`config.mk`:
```
export PLATFORM = asap7
export DESIGN_NAME = port_queue_array
export DESIGN_NICKNAME = d
export VERILOG_FILES = /design/src/rtl/port_queue_array.sv
export SDC_FILE = /design/constraint.sdc
export NUM_CORES = 1
export LEC_CHECK = 0
export ABC_AREA = 1
export BUFFER_PORTS_ARGS = -buffer_cell BUFx2_ASAP7_75t_R
export CAP_MARGIN = 40
export CORE_MARGIN = 1
export CORE_UTILIZATION = 50
export CORNER = BC
export DETAILED_ROUTE_END_ITERATION = 10
export PLACE_DENSITY = 0.75
export SLEW_MARGIN = 20
export SYNTH_ARGS = -nofsm -noshare
export SYNTH_HDL_FRONTEND = slang
export SYNTH_SLANG_ARGS = --single-unit
```
`constraint.sdc`:
```
# times in ps, capacitances in fF
create_clock -name clk -period 270 [get_ports clk]
set_input_delay 40.5 -clock clk [delete_from_list [all_inputs] [get_ports clk]]
set_output_delay 40.5 -clock clk [all_outputs]
set_load 2 [all_outputs]
```
`src/rtl/port_queue_array.sv`:
```
// port_queue_array: an array of independent val/rdy FIFO queues, one per
// channel. Each channel buffers up to num_entries messages between a producer
// and a consumer and reports how many slots are still free. With pipe_mode set,
// a full queue can accept a new message in the same cycle it hands one out.
module port_queue_array #(
  parameter int nports      = 2,
  parameter int nbits       = 32,
  parameter int num_entries = 2,
  parameter bit pipe_mode   = 1'b0
) (
  input  logic                               clk,
  input  logic                               reset,
  input  logic [nbits-1:0]                   istream_msg [nports],
  input  logic                               istream_val [nports],
  output logic                               istream_rdy [nports],
  output logic [nbits-1:0]                   ostream_msg [nports],
  output logic                               ostream_val [nports],
  input  logic                               ostream_rdy [nports],
  output logic [$clog2(num_entries+1)-1:0]   num_free    [nports]
);

  // Pointers need at least one bit even for a single-entry queue.
  localparam int PtrW = (num_entries > 1) ? $clog2(num_entries) : 1;
  localparam int CntW = $clog2(num_entries + 1);

  localparam logic [CntW-1:0] Depth   = CntW'(num_entries);
  localparam logic [PtrW-1:0] LastPtr = PtrW'(num_entries - 1);

  // Reject degenerate configurations before anything gets built.
  if (nports < 1 || num_entries < 1) begin : g_param_check
    $error("port_queue_array: nports and num_entries must both be at least 1");
  end

  for (genvar p = 0; p < nports; p++) begin : g_chan
    logic [nbits-1:0] storage_q [num_entries];
    logic [PtrW-1:0]  enq_ptr_q, enq_ptr_d;
    logic [PtrW-1:0]  deq_ptr_q, deq_ptr_d;
    logic [CntW-1:0]  count_q, count_d;
    logic             full, empty, enq_rdy;
    logic             enq_fire, deq_fire;

    // Handshake view of this channel; only istream_rdy may look at an input
    // (ostream_rdy, and only in pipe mode), everything on ostream is pure state.
    always_comb begin
      full     = (count_q == Depth);
      empty    = (count_q == '0);
      enq_rdy  = !full || (pipe_mode && ostream_rdy[p]);
      enq_fire = istream_val[p] && enq_rdy;
      deq_fire = !empty && ostream_rdy[p];
    end

    assign istream_rdy[p] = enq_rdy;
    assign ostream_val[p] = !empty;
    assign ostream_msg[p] = storage_q[deq_ptr_q];
    assign num_free[p]    = Depth - count_q;

    // Next pointer and occupancy values; pointers wrap explicitly so depths
    // that are not a power of two still cycle through exactly num_entries slots.
    always_comb begin
      enq_ptr_d = enq_ptr_q;
      deq_ptr_d = deq_ptr_q;
      count_d   = count_q;
      if (enq_fire) begin
        enq_ptr_d = (enq_ptr_q == LastPtr) ? '0 : enq_ptr_q + PtrW'(1);
      end
      if (deq_fire) begin
        deq_ptr_d = (deq_ptr_q == LastPtr) ? '0 : deq_ptr_q + PtrW'(1);
      end
      case ({enq_fire, deq_fire})
        2'b10:   count_d = count_q + CntW'(1);
        2'b01:   count_d = count_q - CntW'(1);
        default: count_d = count_q;
      endcase
    end

    // Control state: reset empties the queue, discarding anything buffered.
    always_ff @(posedge clk) begin
      if (reset) begin
        enq_ptr_q <= '0;
        deq_ptr_q <= '0;
        count_q   <= '0;
      end else begin
        enq_ptr_q <= enq_ptr_d;
        deq_ptr_q <= deq_ptr_d;
        count_q   <= count_d;
      end
    end

    // Message storage is never cleared; the old slot value is what a
    // simultaneous pipe-mode read sees, since the write lands at the edge.
    always_ff @(posedge clk) begin
      if (enq_fire) begin
        storage_q[enq_ptr_q] <= istream_msg[p];
      end
    end

    // Occupancy must never exceed the queue depth.
    always_ff @(posedge clk) begin
      if (!reset) begin
        assert (count_q <= Depth);
      end
    end
  end

endmodule

```
* After elaboration in Yosys (flattened, before gate mapping)
Memory sizes are Yosys's and may differ from the RTL's. A register that Yosys moved wholly into a read port is not among the register bits. Index checks and enable logic that the tools add are counted.
Storage, ports and cells: register bits 8, bits in latches 0, memory bits (writable) 128, bits in read-only memories 0, output and inout port bits 72, word-level logic and storage cells 50, memories 2
Memories:
- g_chan[0].storage_q | words 2, bits a word 32, rd ports 1, clocked after Yosys merged registers in 1, wr ports 1, line 35 | logic [nbits-1:0] storage_q [num_entries];
- g_chan[1].storage_q | words 2, bits a word 32, rd ports 1, clocked after Yosys merged registers in 1, wr ports 1, line 35
Cells by class: add/sub/neg operators 10, multipliers 0, div/mod/pow operators 0, magnitude comparators 0, eq/ne operators 6, shift operators 0, multiplexer cells 14, bitwise gates (word level) 0, reduce and logical (&&, ||, !) cells 12
Operator list (count):
- 1-bit two-way mux | 12
- 2-bit == test, second input constant | 4
- 2-bit one-hot mux with 2 select lines | 2
- 1-bit adder, second input constant | 4
- 2-bit by 1-bit adder with 2-bit output, second input constant | 2
- 2-bit by 1-bit == test with 1-bit output, second input constant | 2
- 1-bit logical AND | 4
- 1-bit logical NOT | 4
- 2-bit logical NOT | 2
- 2-bit nonzero test | 2
- 2-bit by 1-bit subtractor with 2-bit output, second input constant | 2
- 2-bit subtractor, first input constant | 2

* Longest topological paths before layout
Gate-level depths: netlist of run 1.
depth after elaboration 5, mapped depth 8

* Worst setup path after synthesis of run 1
Ideal clock, no wire load.
path kind flip-flop to flip-flop, start register g_chan[1].count_q[0], end memory g_chan[1].storage_q[1][10], arrival time 165.2 ps, path slack 89.6 ps, cell stages (with the launch flop) 9, clock period less this slack 180.4 ps, cells stage by stage DFFHQNx1 BUFx6f INVx5 OAI21x1 NOR2x1 BUFx6f BUFx4f NOR2x1 AO21x1
Between the ends: word-level cells in the longest chain between the ends 5
Ends and longest elaborated chain:
- from (decl) | line 38 | logic [CntW-1:0] count_q, count_d;
- from (signal assigned) | line 85 | count_q <= count_d;
- 2-bit == test | line 45 | full = (count_q == Depth);
- 1-bit logical NOT | line 47 | enq_rdy = !full || (pipe_mode && ostream_rdy[p]);
- 1-bit logical AND | line 48 | enq_fire = istream_val[p] && enq_rdy;
- 1-bit two-way mux | line 92 | if (enq_fire) begin
- 1-bit two-way mux (implied by the code) | line 93 | storage_q[enq_ptr_q] <= istream_msg[p];
- to (decl) | line 35
Every way passes these cells.

==> flow_metrics.tcl, run 1 <==
set metrics [dict create \
    hold_depth 3 \
    slew_viol_final 0 \
    r2r_cells 6 \
    fp.dieW_um 15.2 \
    critPathMaxFanout 42 \
    io_buffer_count 141 \
    global_route.usage.m2_pct 17.8 \
    yosysTopAreaCell "DFFHQNx1" \
    top_usage_layer "M2" \
    arrival_ps 209 \
    async_flop_share_pct 0 \
    synth_common_cells "NOR2x1 (170), AO21x1 (162), DFFHQNx1 (138)" \
    vias 5955 \
    rsz0062_at_grt "false" \
    clk_path_buf_depth 2 \
    grtUsagem3_pct 17.0 \
    postCtsSetupRepairBufs 0 \
    synthFlopType "DFFHQNx1" \
    setup_slack_ps 20.5 \
    finalWeightedCongestion 0.550 \
    p_leak_nw 61.4 \
    cts_tree "built" \
    hold_viol 0 \
    coreArea_um2 171 \
    yosys-top-cells-area "DFFHQNx1 (46%), NOR2x1 (17%), AO21x1 (16%)" \
    fmax_mhz 4010 \
    m4_usage_pct 3.18 \
    place_ws_ps 59.8 \
    die_area_um2 232 \
    antennaDiodeCount 0 \
    yosysMostFrequentCell "NOR2x1" \
    grt_pass1_vias 5846 \
    cts_hold_buf 65 \
    drt-wirelength-per-cell_um 1.56 \
    finalCritPeriodShare_pct 92.4 \
    final.setup_skew_ps 3.53 \
    area.growth.synth_to_final_pct 23.9 \
    via_per_inst 6.04 \
    outcome "complete, no violations" \
    fin_setup_tns_ps 0 \
    place_inst 890 \
    wirelength_um 1540 \
    final_area_um2 108 \
    clockRootBuffer "BUFx4" \
    grt_pass1_wl_um 2540 \
    setup_viol 0 \
    clkSlewWorstSetupHoldPaths_ps 12 \
    syn_inst 690 \
    worstSetupPathType "flop to primary output" \
    tightest_slew_ps 116 \
    place_hpwl_um 1120 \
    maxSlewHeadroom_pct 63.8 \
    grt.total_usage_pct 8.40 \
    irDropWorstVdd_uv 7830 \
    worstPathRequired_ps 230 \
    yosysWarnings 1 \
    dr.pass1.iters 4 \
    period_needed_ps 250 \
    chipHeight_um 15.2 \
    io_pins 142 \
    synth.distinct_cells 18 \
    power_density_nw_per_um2 41100 \
    n_fill_cell 867 \
    synth_seq_cells 138 \
    drive_gt1_share_pct 29.7 \
    netlist_area_um2 87.4 \
    drv_cap 0 \
    power_mw 4.45 \
    cts_resized 0 \
    place_area_um2 97.7 \
    setup.worst_path.start_class "flop" \
    core.rowCount 48 \
    synth-seq-area-share_pct 46.0 \
    drc 0 \
    start_util_pct 51.2 \
    syn-num-nets 760 \
    synth_top_area_share_pct 46.0 \
    critPathCaptureType "primary output" \
    drtAntennaViolNets 0 \
    drt_iter0_drc 142 \
    clock_sinks 138 \
    postSynthAreaPerCell_um2 0.127 \
    numCtsBuffers 17 \
    holdCritPathClass "input pin to flop" \
    clock_latency_ps 61 \
    layoutNonFillerInstCount 986 \
    grt_overflow 0 \
    h-tree-depth 4 \
    grt_max_degree 66 \
    finalNetCount 948 \
]
kinds of logic (layout without fill, tap and decap cells):
kind of cell | after synthesis | in the layout | synth area share (%)
AO/OA/AOI/OAI | 204 | 204 | 21.8
XOR/XNOR | 8 | 8 | 1.47
buffers and inverters | 122 | 322 | 8.62
flip-flops | 138 | 138 | 46.0
AND/OR/NAND/NOR | 218 | 218 | 22.1
metal layers:
layer	part of all wire, %	wire (um)
M7	0	0
M6	0	0
M5	4.2	65
M4	8.5	131
M3	49	750
M2	38	590
per-stage QoR:
stage          hold slack, ps  util [%]
2_1_floorplan            34.1         -
3_3_place_gp             34.7      57.2
5_1_grt                  2.66      63.4
6_report                 5.65      63.4
4_1_cts                  3.78      63.4
3_5_place_dp             35.0      57.2
flip-flops by register name (all words and copies together), names as in the netlist, named ones only:
| register | flops |
|---|---|
| g_chan.storage_q | 128 |
| g_chan.count_q | 4 |
| g_chan.deq_ptr_q | 2 |
| g_chan.enq_ptr_q | 2 |
critical path, stage by stage (launching register included):
cell	delay (ps)
DFFHQNx2	56
BUFx6f	31
NOR2x1	13
AO21x1	18
BUFx2	16
layout by cell type (no fill, tap or decap), types with 3 or more instances in the layout:
cell type and instances:
BUFx10 16, AOI21x1 6, INVx1 72, XOR2x2 6, INVx3 5, NAND2x1 44
BUFx2 207, AO21x1 162, BUFx3 6, NOR2x2 3, BUFx6f 5, OAI21x1 36
DFFHQNx1 136, BUFx12 4, NOR2x1 168
cell type report:
| class | instances | area (um^2) | share of cell area (%) |
|---|---|---|---|
| repair buffers | 217 | 16.3 | 15.0 |
| inverters | 74 | 3.32 | 3.07 |
| well taps | 96 | 2.80 | 2.58 |
| multi-input cells | 430 | 39.8 | 36.7 |
| clock buffers | 25 | 5.37 | 4.95 |
| clock inverters | 6 | 0.510 | 0.471 |
| flip-flops and latches | 138 | 40.3 | 37.2 |
power by group:
part           leakage, nW  internal [mW]  switching, mW
sequential            21.7           1.47          0.331
combinational         34.2          0.895          0.869
clock                 5.54          0.573          0.316
total                 61.4           2.94           1.52
final timing paths:
path | start | end | slack, ps
worst max-delay path | flop | ostream_msg[8] | 20
worst min register to register | g_chan[0].storage_q[0][23] | g_chan[0].storage_q[0][23] | 35
worst min-delay path | istream_msg[30] | g_chan[1].storage_q[0][30] | 6
worst max register to register | g_chan[1].count_q[0] | g_chan[1].storage_q[1][3] | 50
(Power assumes the default switching activity.)
==> inputs of run 2 (changes only) <==
- CORE_ASPECT_RATIO: not set -> 0.9
- CORE_UTILIZATION: 50 -> 30
- PLACE_DENSITY: 0.75 -> not set
==> run 2 against run 1 <==
Effect of this change: via count is 1.3% lower; hold slack worse by 2.0 ps; clock power is 2% higher.
==> flow_metrics.tcl, run 2 (synthesis results as in run 1) <==
set metrics [dict create \
    power_frac_seq_pct 40.0 \
    fp.dieW_um 20.0 \
    grt.total_usage_pct 5.51 \
    final_cell_mix "BUFx2 (213), NOR2x1 (168), AO21x1 (162)" \
    m2Wirelength_um 677 \
    numCtsBuffers 17 \
    grt_overflow 0 \
    critPathMaxFanout 26 \
    coreArea_um2 286 \
    grt_pass1_wl_um 2600 \
    period_needed_ps 255 \
    io_pins 142 \
    setup_viol 0 \
    n_fill_cell 1474 \
    drt_iter0_drc 131 \
    drv_cap 0 \
    finalWeightedCongestion 0.521 \
    fin_setup_tns_ps 0 \
    cts_resized 0 \
    worstSetupPathType "flop to primary output" \
    top_register "g_chan.storage_q" \
    power_mw 4.48 \
    wl_m4_um 98 \
    tightest_slew_ps 179 \
    p_int_mw 2.93 \
    clkSlewWorstSetupHoldPaths_ps 14 \
    maxSlewHeadroom_pct 44.1 \
    dr_wl_m3_um 730 \
    place_area_um2 98.8 \
    io_buffer_count 141 \
    setup_slack_ps 14.6 \
    grt_pass1_vias 5743 \
    place_hpwl_um 1160 \
    vias 5875 \
    area.growth.synth_to_final_pct 26.9 \
    clock_latency_ps 62 \
    power_density_nw_per_um2 40400 \
    combPwrFrac_pct 39.8 \
    netSwitchingFraction_pct 34.8 \
    wirelength_um 1590 \
    final_area_um2 111 \
    dr.pass1.iters 3 \
    die_area_um2 364 \
    fmax_mhz 3910 \
    arrival_ps 215 \
    hold_viol 0 \
    final.setup_skew_ps 4.90 \
    core.rowCount 59 \
    irDropWorstVdd_uv 7200 \
    p_sw_mw 1.56 \
    drc 0 \
    drive_gt1_share_pct 30.8 \
    via_per_inst 5.75 \
    finalCritPeriodShare_pct 94.6 \
    place_ws_ps 55.0 \
    final_common_cell "BUFx2" \
    clk_path_buf_depth 2 \
    drtAntennaViolNets 0 \
    p_leak_nw 62.8 \
    holdCritPathClass "input pin to flop" \
    largest_reg_flops 128 \
    final_util_pct 38.8 \
    clock_sinks 138 \
    start_util_pct 30.6 \
    clockRootBuffer "BUFx4" \
    pwr-share-clk_pct 20.2 \
    antennaDiodeCount 0 \
    top_regs "g_chan.storage_q: 128 flops, g_chan.count_q: 4 flops" \
    drt-wirelength-per-cell_um 1.56 \
    finalNetCount 961 \
    cts_tree "built" \
    rsz0062_at_grt "false" \
    setup.worst_path.start_class "flop" \
    worstPathRequired_ps 230 \
    h-tree-depth 4 \
    critPathCaptureType "primary output" \
    grt_max_degree 65 \
    slew_viol_final 0 \
    chipHeight_um 18.2 \
    outcome "complete, no violations" \
]
[run 2: changes by cell type in the layout (fill, tap and decap cells not counted), sizes merged]
| cell | previous run | this run |
|---|---|---|
| BUF | 242 | 252 |
| CKINVDC | 0 | 3 |
| INV | 80 | 81 |
[run 2: path summary, 6_finish.rpt]
check,startpoint,cells after the start,end,slack [ps]
worst max-delay path,flop,4,ostream_msg[36],15
worst min-delay path,istream_msg[10],3,g_chan[1].storage_q[1][10],4
worst max register to register,g_chan[1].count_q[0],6,g_chan[1].storage_q[0][6],27
worst min register to register,g_chan[0].storage_q[0][28],1,g_chan[0].storage_q[0][28],35
[run 2: layout make-up]
cell class / count / area (um^2) / share of cell area (%)
sequential: 138 / 40.3 / 36.3
multi-input combinational: 430 / 39.8 / 35.8
timing repair buffer: 230 / 17.6 / 15.8
clock buffer: 22 / 4.87 / 4.39
tap: 118 / 3.44 / 3.10
inverter: 74 / 3.32 / 3.00
clock inverter: 10 / 1.72 / 1.55
[run 2: repair_timing]
action	CTS	global route
hold endpoints to repair	133	11
setup buffers	0	4
endpoints found under the setup margin	0	5
hold buffers	65	6
[run 2: per-layer routing]
metal / share of wire (%) / up-vias / GRT usage [%]
M2: 43 / 2991 / 12.1
M7: 0 / - / 0
M5: 5.4 / 0 / 2.10
M6: 0 / 0 / 0
M4: 6.2 / 109 / 2.26
M1: - / 2568 / -
M3: 46 / 207 / 10.6
[run 2: metrics by stage]
step                      hold WS [ps]  cells
after floorplan                   34.1    690
after global placement            34.7    915
after detailed placement          34.9    915
after CTS                         1.26   1012
after global routing            0.0144   1022
final                             3.68   1022
[run 2: power groups by stage]
stage	logic, mW	registers [mW]	clock network [mW]
after floorplan	1.41	1.77	0
after global placement	1.75	1.83	0
after detailed placement	1.76	1.83	0
after CTS	1.79	1.80	0.926
after global routing	1.88	1.82	0.951
final	1.78	1.79	0.907
[run 2: critical path, cell delays in order, from the launching register on]
cell,delay (ps)
DFFHQNx2,56
BUFx3,35
NOR2x1,13
AO21x1,18
BUFx2,16
==> inputs of run 3 (changes only) <==
- ABC_AREA: 1 -> not set
- MAX_ROUTING_LAYER: not set -> M5
==> run 3 against run 2 <==
Effect of this change: clock power up 7.5%; setup slack better by 1.4 ps; sequential power down 36%; final cell count down 0.68%.
==> flow_metrics.tcl, run 3 <==
set metrics [dict create \
    r2r-start "g_chan[1].count_q[0]" \
    drv_cap 0 \
    synth_common_cells "DFFHQNx1 (138), NAND2x1 (138), OA21x2 (130)" \
    setup_slack_ps 16.0 \
    start_util_pct 30.5 \
    power_density_nw_per_um2 25300 \
    synth_xor_area_share_pct 0.713 \
    finalNetCount 952 \
    top_regs "g_chan.storage_q: 128 flops, g_chan.count_q: 4 flops" \
    postSynthAreaPerCell_um2 0.130 \
    synth.distinct_cells 20 \
    whs_ps 3.33 \
    yosysTopAreaCell "DFFHQNx1" \
    synth_compound_area_share_pct 23.8 \
    final_cell_mix "BUFx2 (212), NAND2x1 (138), DFFHQNx1 (136)" \
    async_flop_share_pct 0 \
    worstSetupPathType "flop to primary output" \
    chipHeight_um 18.4 \
    cts_resized 0 \
    grt_pass1_vias 5591 \
    h-tree-depth 4 \
    final_util_pct 38.2 \
    drt-wirelength-per-cell_um 1.61 \
    io_buffer_count 141 \
    vias 5875 \
    place_ws_ps 79.3 \
    clkSlewWorstSetupHoldPaths_ps 15 \
    synth_top_area_share_pct 44.7 \
    cts_tree "built" \
    clock_sinks 138 \
    hold_viol 0 \
    syn-num-nets 761 \
    seq_area_um2 40.3 \
    setup_viol 0 \
    largest_reg_flops 128 \
    hold_end "g_chan[1].storage_q[0][28]" \
    p_leak_nw 66.4 \
    drc 0 \
    final.setup_skew_ps 3.73 \
    synth_seq_cells 138 \
    finalCritPeriodShare_pct 94.1 \
    coreArea_um2 295 \
    rsz0062_at_grt "false" \
    drive_gt1_share_pct 49.5 \
    maxSlewHeadroom_pct 64.4 \
    r2r_cells 5 \
    wl_m4_um 113 \
    timing.rr.end "g_chan[1].storage_q[0][8]" \
    worstHoldStart "istream_msg[28]" \
    slew_viol_final 0 \
    drt_iter0_drc 90 \
    place_hpwl_um 1140 \
    dr_wl_m3_um 704 \
    fp.dieW_um 20.3 \
    holdCritPathClass "input pin to flop" \
    crit_slowest_cell "DFFHQNx2" \
    grt.total_usage_pct 7.00 \
    wirelength_um 1630 \
    io_pins 142 \
    synth-seq-area-share_pct 44.7 \
    drtAntennaViolNets 0 \
    syn_inst 691 \
    period_needed_ps 254 \
    final_common_cell "BUFx2" \
    crit_family "flip-flops" \
    crit_buf_inv 2 \
    grt_overflow 0 \
    fin_setup_tns_ps 0 \
    antennaDiodeCount 0 \
    m2Wirelength_um 738 \
    path_cells "BUFx3 -> NAND2x1 -> OA21x2 -> BUFx2" \
    synth_comb_area_leader "compound AO/OA/AOI/OAI gates" \
    fmax_mhz 3940 \
    grt_max_degree 66 \
    tightest_slew_ps 114 \
    yosys-top-cells-area "DFFHQNx1 (45%), OA21x2 (15%), NAND2x1 (13%)" \
    outcome "complete, no violations" \
    n_fill_cell 1445 \
    arrival_ps 214 \
    r2r_slack_ps 74 \
    worstPathRequired_ps 230 \
    dr.pass1.iters 4 \
    yosysWarnings 1 \
    clk_path_buf_depth 2 \
    synth-simple-area-share_pct 20.8 \
    irDropWorstVdd_uv 5810 \
    grt_pass1_wl_um 2610 \
    cpPeakStageDelay_ps 70 \
    netlist_area_um2 90.0 \
    finalWeightedCongestion 0.554 \
    top_register "g_chan.storage_q" \
    critPathCaptureType "primary output" \
    multi_input_area_um2 40.7 \
    numCtsBuffers 17 \
    setup.worst_path.start_class "flop" \
    via_per_inst 5.79 \
    synth_fa_ha_area_share_pct 0 \
    clock_latency_ps 62 \
    area.growth.synth_to_final_pct 25.2 \
    die_area_um2 373 \
    hold_depth 3 \
    core.rowCount 60 \
    synthFlopType "DFFHQNx1" \
    critPathMaxFanout 17 \
    clockRootBuffer "BUFx4" \
]
-- run 3: logic make-up (layout without fill, tap and decap cells) --
| group | Yosys count | after routing |
|---|---|---|
| simple gates | 214 | 214 |
| compound gates | 210 | 210 |
| flops | 138 | 138 |
| xor+xnor | 4 | 4 |
| buf+inv | 125 | 329 |
-- run 3: area by class of cell --
type / count / area share (%)
multi-input combinational: 428 / 36.2
sequential: 138 / 35.7
timing repair buffer: 223 / 15.0
clock buffer: 22 / 4.61
tap: 120 / 3.11
inverter: 74 / 2.98
clock inverter: 10 / 2.42
-- run 3: power breakdown --
part / leakage [nW] / switching (mW) / internal, mW
Clock: 6.12 / 0.387 / 0.588
Combinational: 39.4 / 0.304 / 0.431
Sequential: 20.8 / 0.126 / 1.02
-- run 3: metal layers --
| layer | up-vias | share of wire, % | GRT usage, % |
|---|---|---|---|
| M7 | - | 0 | - |
| M6 | 0 | 0 | - |
| M5 | 0 | 4.7 | 2.07 |
| M4 | 87 | 6.9 | 1.92 |
| M3 | 212 | 43 | 9.67 |
| M2 | 3015 | 45 | 12.8 |
| M1 | 2561 | - | - |
-- run 3: worst max path at each step --
| stage | from | to | slack (ps) | cells past startpoint |
|---|---|---|---|---|
| after global placement | g_chan[1].count_q[0] | g_chan[1].storage_q[0][6] | 80 | 5 |
| after detailed placement | g_chan[1].count_q[0] | g_chan[1].storage_q[0][8] | 79 | 5 |
| after global routing | flop | ostream_msg[6] | 7 | 4 |
| after CTS | flop | ostream_msg[6] | 13 | 4 |
| after floorplan | flop | ostream_msg[10] | 115 | 4 |
| final | flop | ostream_msg[6] | 16 | 4 |
-- run 3: worst reg2reg max path, stage by stage (launching register included) --
cell and delay (ps):
DFFHQNx1 63, INVx4 10, OA211x2 38, BUFx6f 32, NOR2x1 31, AO21x2 14
-- run 3: what timing repair did --
| action | CTS | global route |
|---|---|---|
| setup buffers | 0 | 0 |
| endpoints found under the hold margin | 132 | 4 |
| hold buffers | 67 | 3 |
-- run 3: per-stage QoR --
step | std cells | cell area (um^2) | total power [mW]
after global placement | 913 | 99.7 | 1.88
after global routing | 1015 | 113 | 2.94
final | 1015 | 113 | 2.85
after detailed placement | 913 | 99.7 | 1.88
after floorplan | 691 | 90.0 | 1.74
after CTS | 1012 | 112 | 2.88
